==> src/rtl/adder2_arbiter.sv <==
// Round-robin arbiter sharing one 64+64->65 adder between N_REQ requesters.
// One operation in flight at a time: IDLE (grant) -> CALC (add) -> RESULT (hold until consumed).

module adder2 (
    input  logic [63:0] a,
    input  logic [63:0] b,
    output logic [64:0] sout
);
    assign sout = {1'b0, a} + {1'b0, b};
endmodule

module adder2_arbiter #(
    parameter int N_REQ = 4,
    parameter int ID_W  = 2
) (
    input  logic                clk,
    input  logic                rst,
    input  logic [N_REQ-1:0]    req_valid,
    input  logic [64*N_REQ-1:0] req_a,
    input  logic [64*N_REQ-1:0] req_b,
    output logic [N_REQ-1:0]    req_ready,
    output logic                res_valid,
    output logic [64:0]         res_sum,
    output logic [ID_W-1:0]     res_id,
    input  logic                res_ready,
    output logic                busy
);

    typedef enum logic [1:0] {
        S_IDLE   = 2'd0,
        S_CALC   = 2'd1,
        S_RESULT = 2'd2
    } state_t;

    state_t          state_q, state_d;
    logic [ID_W-1:0] ptr_q, ptr_d;
    logic [ID_W-1:0] cur_id_q, cur_id_d;
    logic [63:0]     op_a_q, op_a_d;
    logic [63:0]     op_b_q, op_b_d;
    logic            res_valid_q, res_valid_d;
    logic [64:0]     res_sum_q, res_sum_d;
    logic [ID_W-1:0] res_id_q, res_id_d;

    logic [63:0]     a_arr [N_REQ];
    logic [63:0]     b_arr [N_REQ];
    logic [ID_W:0]   cand;
    logic            grant_found;
    logic [ID_W-1:0] grant_id;
    logic            grant_en;
    logic [64:0]     sout;
    logic            handshake;

    generate
        for (genvar gi = 0; gi < N_REQ; gi++) begin : g_slice
            assign a_arr[gi] = req_a[64*gi +: 64];
            assign b_arr[gi] = req_b[64*gi +: 64];
        end
    endgenerate

    // Rotating search starting at ptr; candidate index is kept below N_REQ so
    // non-power-of-2 configurations never look at a nonexistent requester.
    always_comb begin
        grant_found = 1'b0;
        grant_id    = '0;
        cand        = '0;
        for (int k = 0; k < N_REQ; k++) begin
            cand = {1'b0, ptr_q} + (ID_W+1)'(k);
            if (cand >= (ID_W+1)'(N_REQ)) begin
                cand = cand - (ID_W+1)'(N_REQ);
            end
            if (!grant_found && req_valid[cand[ID_W-1:0]]) begin
                grant_found = 1'b1;
                grant_id    = cand[ID_W-1:0];
            end
        end
    end

    adder2 u_adder2 (
        .a    (op_a_q),
        .b    (op_b_q),
        .sout (sout)
    );

    assign handshake = res_valid_q && res_ready;

    always_ff @(posedge clk) begin
        if (rst) begin
            state_q <= S_IDLE;
        end else begin
            state_q <= state_d;
        end
    end

    always_comb begin
        state_d = state_q;
        case (state_q)
            S_IDLE:   if (grant_en) state_d = S_CALC;
            S_CALC:   state_d = S_RESULT;
            S_RESULT: if (handshake) state_d = S_IDLE;
            default:  state_d = S_IDLE;
        endcase
    end

    // Grant is suppressed while rst is high so nothing is acknowledged in the reset cycle.
    always_comb begin
        grant_en = (state_q == S_IDLE) && grant_found && !rst;
        busy     = (state_q != S_IDLE);
    end

    generate
        for (genvar gi = 0; gi < N_REQ; gi++) begin : g_ready
            assign req_ready[gi] = grant_en && (grant_id == ID_W'(gi));
        end
    endgenerate

    always_comb begin
        ptr_d       = ptr_q;
        cur_id_d    = cur_id_q;
        op_a_d      = op_a_q;
        op_b_d      = op_b_q;
        res_valid_d = res_valid_q;
        res_sum_d   = res_sum_q;
        res_id_d    = res_id_q;
        case (state_q)
            S_IDLE: begin
                if (grant_en) begin
                    op_a_d   = a_arr[grant_id];
                    op_b_d   = b_arr[grant_id];
                    cur_id_d = grant_id;
                end
            end
            S_CALC: begin
                res_sum_d   = sout;
                res_id_d    = cur_id_q;
                res_valid_d = 1'b1;
            end
            S_RESULT: begin
                if (handshake) begin
                    res_valid_d = 1'b0;
                    ptr_d       = (cur_id_q == ID_W'(N_REQ-1)) ? '0 : cur_id_q + 1'b1;
                end
            end
            default: begin
                res_valid_d = 1'b0;
            end
        endcase
    end

    always_ff @(posedge clk) begin
        if (rst) begin
            ptr_q       <= '0;
            cur_id_q    <= '0;
            op_a_q      <= '0;
            op_b_q      <= '0;
            res_valid_q <= 1'b0;
            res_sum_q   <= '0;
            res_id_q    <= '0;
        end else begin
            ptr_q       <= ptr_d;
            cur_id_q    <= cur_id_d;
            op_a_q      <= op_a_d;
            op_b_q      <= op_b_d;
            res_valid_q <= res_valid_d;
            res_sum_q   <= res_sum_d;
            res_id_q    <= res_id_d;
        end
    end

    assign res_valid = res_valid_q;
    assign res_sum   = res_sum_q;
    assign res_id    = res_id_q;

endmodule

==> config.mk <==
export PLATFORM = asap7
export DESIGN_NAME = adder2_arbiter
export DESIGN_NICKNAME = d
export VERILOG_FILES = /design/src/rtl/adder2_arbiter.sv
export SDC_FILE = /design/constraint.sdc
export NUM_CORES = 1
export LEC_CHECK = 0
export BUFFER_PORTS_ARGS = -buffer_cell BUFx2_ASAP7_75t_R
export CAP_MARGIN = 20
export CORE_MARGIN = 2
export CORE_UTILIZATION = 56
export CORNER = TC
export CTS_BUF_LIST = BUFx8_ASAP7_75t_R
export DETAILED_ROUTE_END_ITERATION = 6
export GPL_TIMING_DRIVEN = 0
export PLACE_DENSITY = 0.95
export RECOVER_POWER = 100
export SLEW_MARGIN = 20
export SYNTH_ARGS = -nofsm -noshare
export SYNTH_HDL_FRONTEND = slang
export SYNTH_HIERARCHICAL = 1
export SYNTH_MINIMUM_KEEP_SIZE = 0
export SYNTH_SLANG_ARGS = --single-unit
export TNS_END_PERCENT = 1
==> constraint.sdc <==
# times in ps, capacitances in fF
create_clock -name clk -period 590 [get_ports clk]
set_clock_uncertainty 5 [all_clocks]
set_input_delay 59 -clock clk [delete_from_list [all_inputs] [get_ports clk]]
set_output_delay 59 -clock clk [all_outputs]
set_load 1 [all_outputs]
==> qor.txt, run 1 <==
Crit path DAT = 585 ps
Core ar. = 519 um^2
Clk buf depth = 3
CTS clk-pin slew, worst paths = 17 ps
Vias in the first global route = 25,508
Critical path peak fanout = 5
Post-CTS sizing = 0
Mean Syn Cell Area = 0.120 um^2
P&R area growth vs syn = 17.9%
Largest net degree at the start of global routing = 14
Asr flop ratio synth = 0
Post-CTS Hold Fix Bufs = 0
Endpoints failing setup = 0
Max Cap Viol = 0
Ant. Diodes = 0
First-pass DRT Iterations = 5
Min-Delay Path Class = input port to flip-flop
Top post-synthesis cells by area = DFFHQNx1 (20%), OA211x2 (20%), AO21x1 (7.0%)
Routed Antenna Nets = 0
Count of final hold-check violations = 0
Syn nets = 2,979
Crit path required time = 664 ps
Hold WS = 14.5 ps
Worst Tran Pin Value = 106 ps
Die Y = 27.0 um
CTS tree = built
1st-iter DRT viols = 808
YS warnings = 33
Gr usage total = 0.162
Slew Viols, Final = 0
Num ports = 592
Initial Util = 0.570
Nets@finish = 3,594
Pleak = 330 nW
Fin crit period = 511 ps
Fraction of layout cells with a size suffix above 1 = 0.657
Drc violations = 0
Routability Congestion = 0.690
Fmax = 1.96 GHz
IO buf count = 590
Status = finished, final reports clean
Post-route setup slack = 78.8 ps
Power Density = 4610 nW/um^2
DRT Wirelength = 10.5 mm
Synth Flop Type = DFFHQNx1
Vias per cell = 8.93
Rows = 84
Pre-CTS setup slack = 104 ps
H-tree levels = 1
Final Cycle Share = 0.866
Grt total ovfl = 0
Die Width = 27.0 um
Synthesis-stage register bit count = 202
Fin Setup TNS = 0 ps
CTS Root Cell = BUFx8
Max VDD drop = 0.00212 V
Worst-skew pair later-pin latency = 86 ps
Sequential area share after synthesis = 0.199
Num CTS Buffers = 23
Cells after synthesis = 2,459
Pwr Total = 1.61 mW
Post-DP HPWL = 9.13 mm
Post-CTS setup buffers = 0
Die area = 728 um^2
Area leader, netlist = DFFHQNx1
First-pass GRT wire length = 14.9 mm
Via count = 29,110
WS Path Type = flip-flop to flip-flop
Synth Cell Area = 296 um^2
Wire per inst = 3.23 um
Critical path launch point type = flip-flop
RSZ-0062 raised after global routing = false
Post-synth top area share = 0.199
Netlist cell types = 45
Most frequent cells in the layout = BUFx2 (809), OA211x2 (495), AO21x1 (237)
Commonest non-fill, non-tap cell in the layout = BUFx2
Relative slew slack = 0.669
CTS Sinks = 202
Crit. End Element = flip-flop
routing by layer:
| metal | wire length [um] | vias up | track usage |
|---|---|---|---|
| M2 | 2980 | 14643 | 0.326 |
| M6 | 16 | 6 | 0.000335 |
| M1 | - | 10428 | - |
| M4 | 1990 | 657 | 0.0814 |
| M5 | 901 | 20 | 0.0802 |
| M3 | 4620 | 3356 | 0.309 |
| M7 | 0 | - | 0 |
critical path, cell delays in order, from the launching register on:
cell	delay (ps)
DFFHQNx1	66
INVx1	23
AND2x2	27
FAx1	20
INVx1	19
AO221x1	42
AO32x1	45
AO22x1	44
AO21x1	42
AO21x1	39
AO221x1	36
XOR2x2	29
OR3x1	30
OA211x2	35
final timing paths:
kind                            slack, ps  cells past startpoint     endpoint        from
worst max-delay path                   79                     13  res_sum[58]   op_b_q[0]
worst max register to register         79                     13  res_sum[58]   op_b_q[0]
worst min register to register         70                      2   op_b_q[16]  op_b_q[16]
worst min-delay path                   14                      3   op_a_q[52]  req_a[116]
sequential cells by signal (all words and copies together) (netlist names):
signal     flops
op_b_q        64
cur_id_q       2
res_valid      1
op_a_q        64
state_q        2
res_id         2
ptr_q          2
res_sum       65
cells in the mapped netlist, types with 27 or more instances:
cell type and number:
XOR2x2 88, AOI21x1 27, AO222x2 53, AO21x1 236, OA21x2 170, OR3x1 75
OA211x2 495, NOR2x1 82, XNOR2x2 50, OA31x2 78, AND2x2 132, AND3x1 60
DFFHQNx1 202, MAJx2 64, INVx1 225, BUFx2 204, AO221x1 37, AND4x1 39
power breakdown:
part	switching, mW	leakage, nW	internal [mW]	total (mW)
clock network	0.150	7.48	0.167	0.317
logic	0.379	277	0.396	0.774
registers	0.0276	45.4	0.489	0.517
total	0.556	330	1.05	1.61
metrics by stage:
step                cells  instance area (um^2)  utilization
floorplan            2459                   296            -
global placement     3217                   344        0.662
detailed placement   3217                   344        0.662
CTS                  3259                   350        0.673
global route         3259                   349        0.672
finish               3259                   349        0.672
final cells by class:
cell class,count,area [um^2]
multi-input combinational,1787,208
clock inverter,14,0.860
tap,168,4.90
inverter,225,9.84
sequential,202,58.9
clock buffer,28,4.90
timing repair buffer,590,43.0
buffer,245,18.7
fill,2526,170
cell families (layout without fill, tap and decap cells):
group / Yosys count / in the layout / synth area share
xor+xnor: 141 / 141 / 0.0766
compound gates: 1127 / 1127 / 0.458
simple gates: 454 / 454 / 0.139
buf+inv: 470 / 1102 / 0.0985
flops: 202 / 202 / 0.199
fa+ha+maj: 65 / 65 / 0.0291
(Power assumes the default switching activity.)
==> inputs of run 2 (changes only) <==
--- a/config.mk
+++ b/config.mk
@@ -8,7 +8,7 @@
 export BUFFER_PORTS_ARGS = -buffer_cell BUFx2_ASAP7_75t_R
 export CAP_MARGIN = 20
 export CORE_MARGIN = 2
-export CORE_UTILIZATION = 56
+export CORE_UTILIZATION = 55
 export CORNER = TC
 export CTS_BUF_LIST = BUFx8_ASAP7_75t_R
 export DETAILED_ROUTE_END_ITERATION = 6
@@ -18,7 +18,5 @@
 export SLEW_MARGIN = 20
 export SYNTH_ARGS = -nofsm -noshare
 export SYNTH_HDL_FRONTEND = slang
-export SYNTH_HIERARCHICAL = 1
-export SYNTH_MINIMUM_KEEP_SIZE = 0
 export SYNTH_SLANG_ARGS = --single-unit
 export TNS_END_PERCENT = 1
==> run 2 against run 1 <==
Against the previous run: critical endpoint is now req_ready[3]; maximum frequency up 7.7%; hold slack lost 2.7 ps; via count decreased by 14%; utilization up 0.61 points; area after synthesis fell by 16%; setup slack better by 37 ps; sequential share of layout area grew 2.6 points; sequential power grew 5.0%; non-clock buffer count shrank 90; clock-buffer cell count increased by 2; register-to-register slack better by 59 ps; power fell by 8.6%.
==> qor.txt, run 2 <==
Status = finished, final reports clean
Grt total ovfl = 0
Syn nets = 2,611
Pwr Total = 1.47 mW
Die Width = 25.3 um
Die Y = 25.3 um
Top post-synthesis cells by area = DFFHQNx1 (24%), AND2x2 (8.3%), AO22x1 (7.1%)
Fraction of layout cells with a size suffix above 1 = 0.570
Endpoints failing setup = 0
Critical path launch point type = flip-flop
Critical-path top delay cell = AND3x1
Nets@finish = 3,228
Initial Util = 0.558
Min-Delay Path Class = input port to flip-flop
Crit path max-delay family = buffers and inverters
First-pass GRT wire length = 13.9 mm
Reg-to-reg slack, setup = 138 ps
Vias in the first global route = 22,403
Cells after synthesis = 2,091
Mean Syn Cell Area = 0.119 um^2
Post-DP HPWL = 8.72 mm
Synthesis-stage register bit count = 202
Critical path cell sequence = BUFx2, AND3x1, NAND2x1, INVx1, AND3x1, BUFx2, BUFx2
DR WL M3 = 4.34 mm
Ant. Diodes = 0
Reg-to-Reg End = res_sum[54]
Rows = 78
M4 wire len = 1.98 mm
Clk buf depth = 3
Hold WS = 11.8 ps
Vias per cell = 8.72
Wl on M2 = 2.63 mm
First-pass DRT Iterations = 5
Layout Cells excl Fill = 2,880
Placed cells = 2,838
Critical path origin = state_q[1]
Post-synth top area share = 0.237
Critical Path Max Stage Delay = 62 ps
Largest net degree at the start of global routing = 13
P&R area growth vs syn = 21.5%
Post-synth top cells = INVx1 (248), AND2x2 (237), DFFHQNx1 (202), OA21x2 (159), BUFx2 (149)
Worst Tran Pin Value = 116 ps
Crit path DAT = 411 ps
Power Density = 4860 nW/um^2
RSZ-0062 raised after global routing = false
Cells on Worst Hold Path = 3
CP bufs+invs = 4
Crit. End Element = primary output
DRT Wirelength = 10.0 mm
Count leader, synth = INVx1
CTS clk-pin slew, worst paths = 16 ps
Via count = 25,107
CTS tree = built
Synth Cell Area = 249 um^2
Post-CTS sizing = 0
Routed Antenna Nets = 0
Max FFs per register = 65
Routability Congestion = 0.699
Drc violations = 0
Post-CTS Hold Fix Bufs = 0
Worst-skew pair later-pin latency = 86 ps
Comb pwr share = 0.408
Sequential fraction of design power = 0.370
Crit path required time = 526 ps
IO buf count = 591
CP dominant cell by count = BUFx2
CTS Sinks = 202
Sequential area share after synthesis = 0.237
Hold EP = op_b_q[42]
Worst r2r path cells = 11
Area leader, netlist = DFFHQNx1
Fin crit period = 475 ps
Post-route setup slack = 115 ps
Asr flop ratio synth = 0
Wire per inst = 3.49 um
Max Cap Viol = 0
1st-iter DRT viols = 676
Most frequent cells in the layout = BUFx2 (740), INVx1 (256), AND2x2 (237)
Slew Viols, Final = 0
Post-CTS setup buffers = 0
Switching power total = 0.495 mW
Netlist cell types = 40
Die area = 638 um^2
Commonest non-fill, non-tap cell in the layout = BUFx2
Clock share of power = 0.222
Max VDD drop = 0.00194 V
YS warnings = 1
Fillers = 2,074
CTS Root Cell = BUFx8
Num ports = 592
Relative slew slack = 0.637
H-tree levels = 1
WS Path Type = flip-flop to primary output
Pleak = 283 nW
Pre-CTS setup slack = 148 ps
Core ar. = 446 um^2
Critical path peak fanout = 10
Final Cycle Share = 0.804
Min-Delay Startpoint = req_b[170]
P_int = 0.974 mW
Synth Flop Type = DFFHQNx1
Sw Ratio = 0.337
Gr usage total = 0.177
Fmax = 2.11 GHz
Count of final hold-check violations = 0
R2R Path Start = op_a_q[1]
Fin Setup TNS = 0 ps
Num CTS Buffers = 24
==> run 2: changes by cell type after synthesis, moves of 34 or more <==
cell / delta
OA31x2: -75
AO22x1: +133
NAND2x1: +34
AO32x1: +84
NOR2x1: -66
AND2x2: +105
OA211x2: -425
OR2x2: +38
BUFx2: -55
AO21x1: -91
==> run 2: layout make-up <==
cell class | instances | area [um^2] | share of cell area
flip-flops and latches | 202 | 58.9 | 0.195
multi-input cells | 1487 | 168 | 0.555
repair buffers | 591 | 43.1 | 0.143
well taps | 156 | 4.55 | 0.0150
clock buffers | 30 | 5.25 | 0.0174
inverters | 248 | 10.8 | 0.0359
clock inverters | 12 | 0.612 | 0.00203
plain buffers | 154 | 11.3 | 0.0374
==> run 2: how the worst max path moves through the flow <==
stage                         to  slack (ps)  cells after the start
CTS                 req_ready[1]         118                      7
global placement     res_sum[54]         153                     11
global route        req_ready[1]         103                      7
floorplan            res_sum[60]         197                     11
detailed placement   res_sum[54]         148                     11
finish              req_ready[3]         115                      7
==> run 2: metal layers <==
layer  global-route usage  vias to the layer above  part of all wire
M1                      -                     8767                 -
M7                0.00348                        -            0.0021
M3                  0.339                     3085              0.43
M4                  0.105                      655              0.20
M5                  0.108                        9              0.11
M2                  0.323                    12587              0.26
M6                      0                        4           0.00050
==> run 2: power by group through the flow <==
| stage | sequential [mW] | clock (mW) | combinational, mW |
|---|---|---|---|
| detailed placement | 0.555 | 0 | 0.587 |
| global route | 0.545 | 0.335 | 0.616 |
| global placement | 0.553 | 0 | 0.579 |
| floorplan | 0.541 | 0 | 0.435 |
| finish | 0.543 | 0.327 | 0.599 |
| CTS | 0.542 | 0.322 | 0.590 |
==> run 2: logic make-up after synthesis <==
| family | count (synthesis) | share of synthesized area |
|---|---|---|
| AOI/OAI and AO/OA | 760 | 0.366 |
| and+or+nand+nor | 551 | 0.199 |
| buffers and inverters | 402 | 0.0890 |
| DFF | 202 | 0.237 |
| xor gates and xnor gates | 131 | 0.0850 |
| adders and majority gates | 45 | 0.0240 |
==> run 2: metrics by stage <==
stage	instance area (um^2)	util
2_1_floorplan	249	-
3_3_place_gp	296	0.665
3_5_place_dp	296	0.665
4_1_cts	302	0.678
5_1_grt	302	0.678
6_report	302	0.678
==> run 2: tightest hold or removal path, cell delays in order <==
cell and delay [ps]:
BUFx2 15, AO22x1 20, OA21x2 22
==> inputs of run 3 (changes only) <==
==> constraint.sdc (replaced) <==
# times in ps, capacitances in fF
create_clock -name clk -period 480 [get_ports clk]
set_clock_uncertainty 5 [all_clocks]
set_input_delay 48 -clock clk [delete_from_list [all_inputs] [get_ports clk]]
set_output_delay 48 -clock clk [all_outputs]
set_load 1 [all_outputs]
==> run 3 against run 2 <==
Against the previous run: sequential share of layout area decreased by 0.080 points; sequential cell count unchanged; via count decreased by 0.42%; critical path type unchanged; largest cell class unchanged; highest routed layer unchanged.
==> qor.txt, run 3 (synthesis results as in run 2) <==
Clk buf depth = 3
Num ports = 592
Most frequent cells in the layout = BUFx2 (757), INVx1 (256), AND2x2 (237)
Nets@finish = 3,245
Via count = 25,001
Commonest non-fill, non-tap cell in the layout = BUFx2
Fraction of layout cells with a size suffix above 1 = 0.573
Critical Path Max Stage Delay = 63 ps
Crit. End Element = primary output
Max Cap Viol = 0
Drc violations = 0
Initial Util = 0.558
Vias in the first global route = 22,398
RSZ-0062 raised after global routing = false
Ant. Diodes = 0
Fin area = 303 um^2
First-pass DRT Iterations = 4
CTS clk-pin slew, worst paths = 16 ps
Clock share of power = 0.222
Count of final hold-check violations = 0
Wl on M2 = 2.63 mm
Worst-skew pair later-pin latency = 86 ps
CTS Root Cell = BUFx8
Largest net degree at the start of global routing = 13
Critical-path top delay cell = AND3x1
Max FFs per register = 65
DP Area = 296 um^2
P_int = 1.20 mW
Final Cycle Share = 0.969
DRT Wirelength = 10.1 mm
Worst Tran Pin Value = 120 ps
Grt total ovfl = 0
Gr usage total = 0.178
Die Width = 25.3 um
Fin Setup TNS = 0 ps
First-pass GRT wire length = 13.9 mm
Endpoints failing setup = 0
Fin crit period = 465 ps
H-tree levels = 1
Routability Congestion = 0.699
M4 wire len = 1.97 mm
1st-iter DRT viols = 673
Core ar. = 446 um^2
CTS Sinks = 202
Critical path cell sequence = BUFx2, AND3x1, NAND2x1, INVx1, AND3x1, BUFx2, BUFx2
IO buf count = 591
Num CTS Buffers = 24
Min-Delay Path Class = input port to flip-flop
Critical path peak fanout = 10
Power Density = 5960 nW/um^2
Wire per inst = 3.48 um
Crit path DAT = 412 ps
Post-DP HPWL = 8.72 mm
Sw Ratio = 0.337
Post-layout util = 0.681
CP dominant cell by count = BUFx2
Post-route setup slack = 15.1 ps
Max VDD drop = 0.00242 V
Rows = 78
DR WL M3 = 4.36 mm
Fillers = 2,066
Pleak = 284 nW
Relative slew slack = 0.626
Slew Viols, Final = 0
Pre-CTS setup slack = 37.6 ps
Die area = 638 um^2
Switching power total = 0.610 mW
Crit path required time = 427 ps
Comb pwr share = 0.409
Critical path launch point type = flip-flop
Status = finished, final reports clean
Fmax = 2.15 GHz
CTS tree = built
Vias per cell = 8.63
Sequential fraction of design power = 0.369
P&R area growth vs syn = 22.0%
Routed Antenna Nets = 0
Die Y = 25.3 um
WS Path Type = flip-flop to primary output
==> run 3: cell types whose count changed in the layout (fill, tap and decap cells not counted) <==
cell   delta
BUFx2    +17
==> run 3: repair_timing <==
action	in CTS	in global routing
gates resized for setup	0	0
hold buffers	4	13
setup buffers	0	0
endpoints found under the hold margin	4	13
==> run 3: layout make-up <==
class	instances	area, um^2	area share
multi-input cells	1487	168	0.553
well taps	156	4.55	0.0150
flip-flops and latches	202	58.9	0.194
repair buffers	608	44.3	0.146
inverters	248	10.8	0.0357
plain buffers	154	11.3	0.0372
clock inverters	12	0.612	0.00202
clock buffers	30	5.25	0.0173
==> run 3: power by group through the flow <==
stage,sequential (mW),combinational (mW),clock [mW]
final,0.668,0.740,0.402
after floorplan,0.665,0.535,0
after detailed placement,0.682,0.722,0
after CTS,0.666,0.725,0.395
after global routing,0.670,0.760,0.412
after global placement,0.680,0.712,0
==> run 3: through the flow <==
| step | hold WS (ps) | power (mW) | cells |
|---|---|---|---|
| floorplan | 59.2 | 1.20 | 2091 |
| global placement | 61.2 | 1.39 | 2838 |
| detailed placement | 61.3 | 1.40 | 2838 |
| CTS | 0.0480 | 1.79 | 2884 |
| global route | 0.136 | 1.84 | 2897 |
| finish | 2.18 | 1.81 | 2897 |
==> run 3: worst max-delay path, delay by kind of cell, from the launching register on <==
kind	cells	cell delay [ps]
simple gates	3	118
buf+inv	4	154
flops	1	50
==> run 3: per-layer routing <==
metal	GRT usage	part of all wire	vias up
M1	-	-	8802
M2	0.324	0.26	12495
M3	0.340	0.43	3008
M4	0.104	0.20	671
M5	0.108	0.11	21
M6	0	0.0011	4
M7	0.00348	0.0022	-
==> run 3: worst paths after layout <==
path / startpoint / to / slack (ps) / cells after the start
max: state_q[1] / req_ready[3] / 15 / 7
min: req_a[176] / op_a_q[48] / 2 / 3
max reg2reg: op_a_q[1] / res_sum[54] / 30 / 11
min reg2reg: res_sum[47] / res_sum[47] / 63 / 2
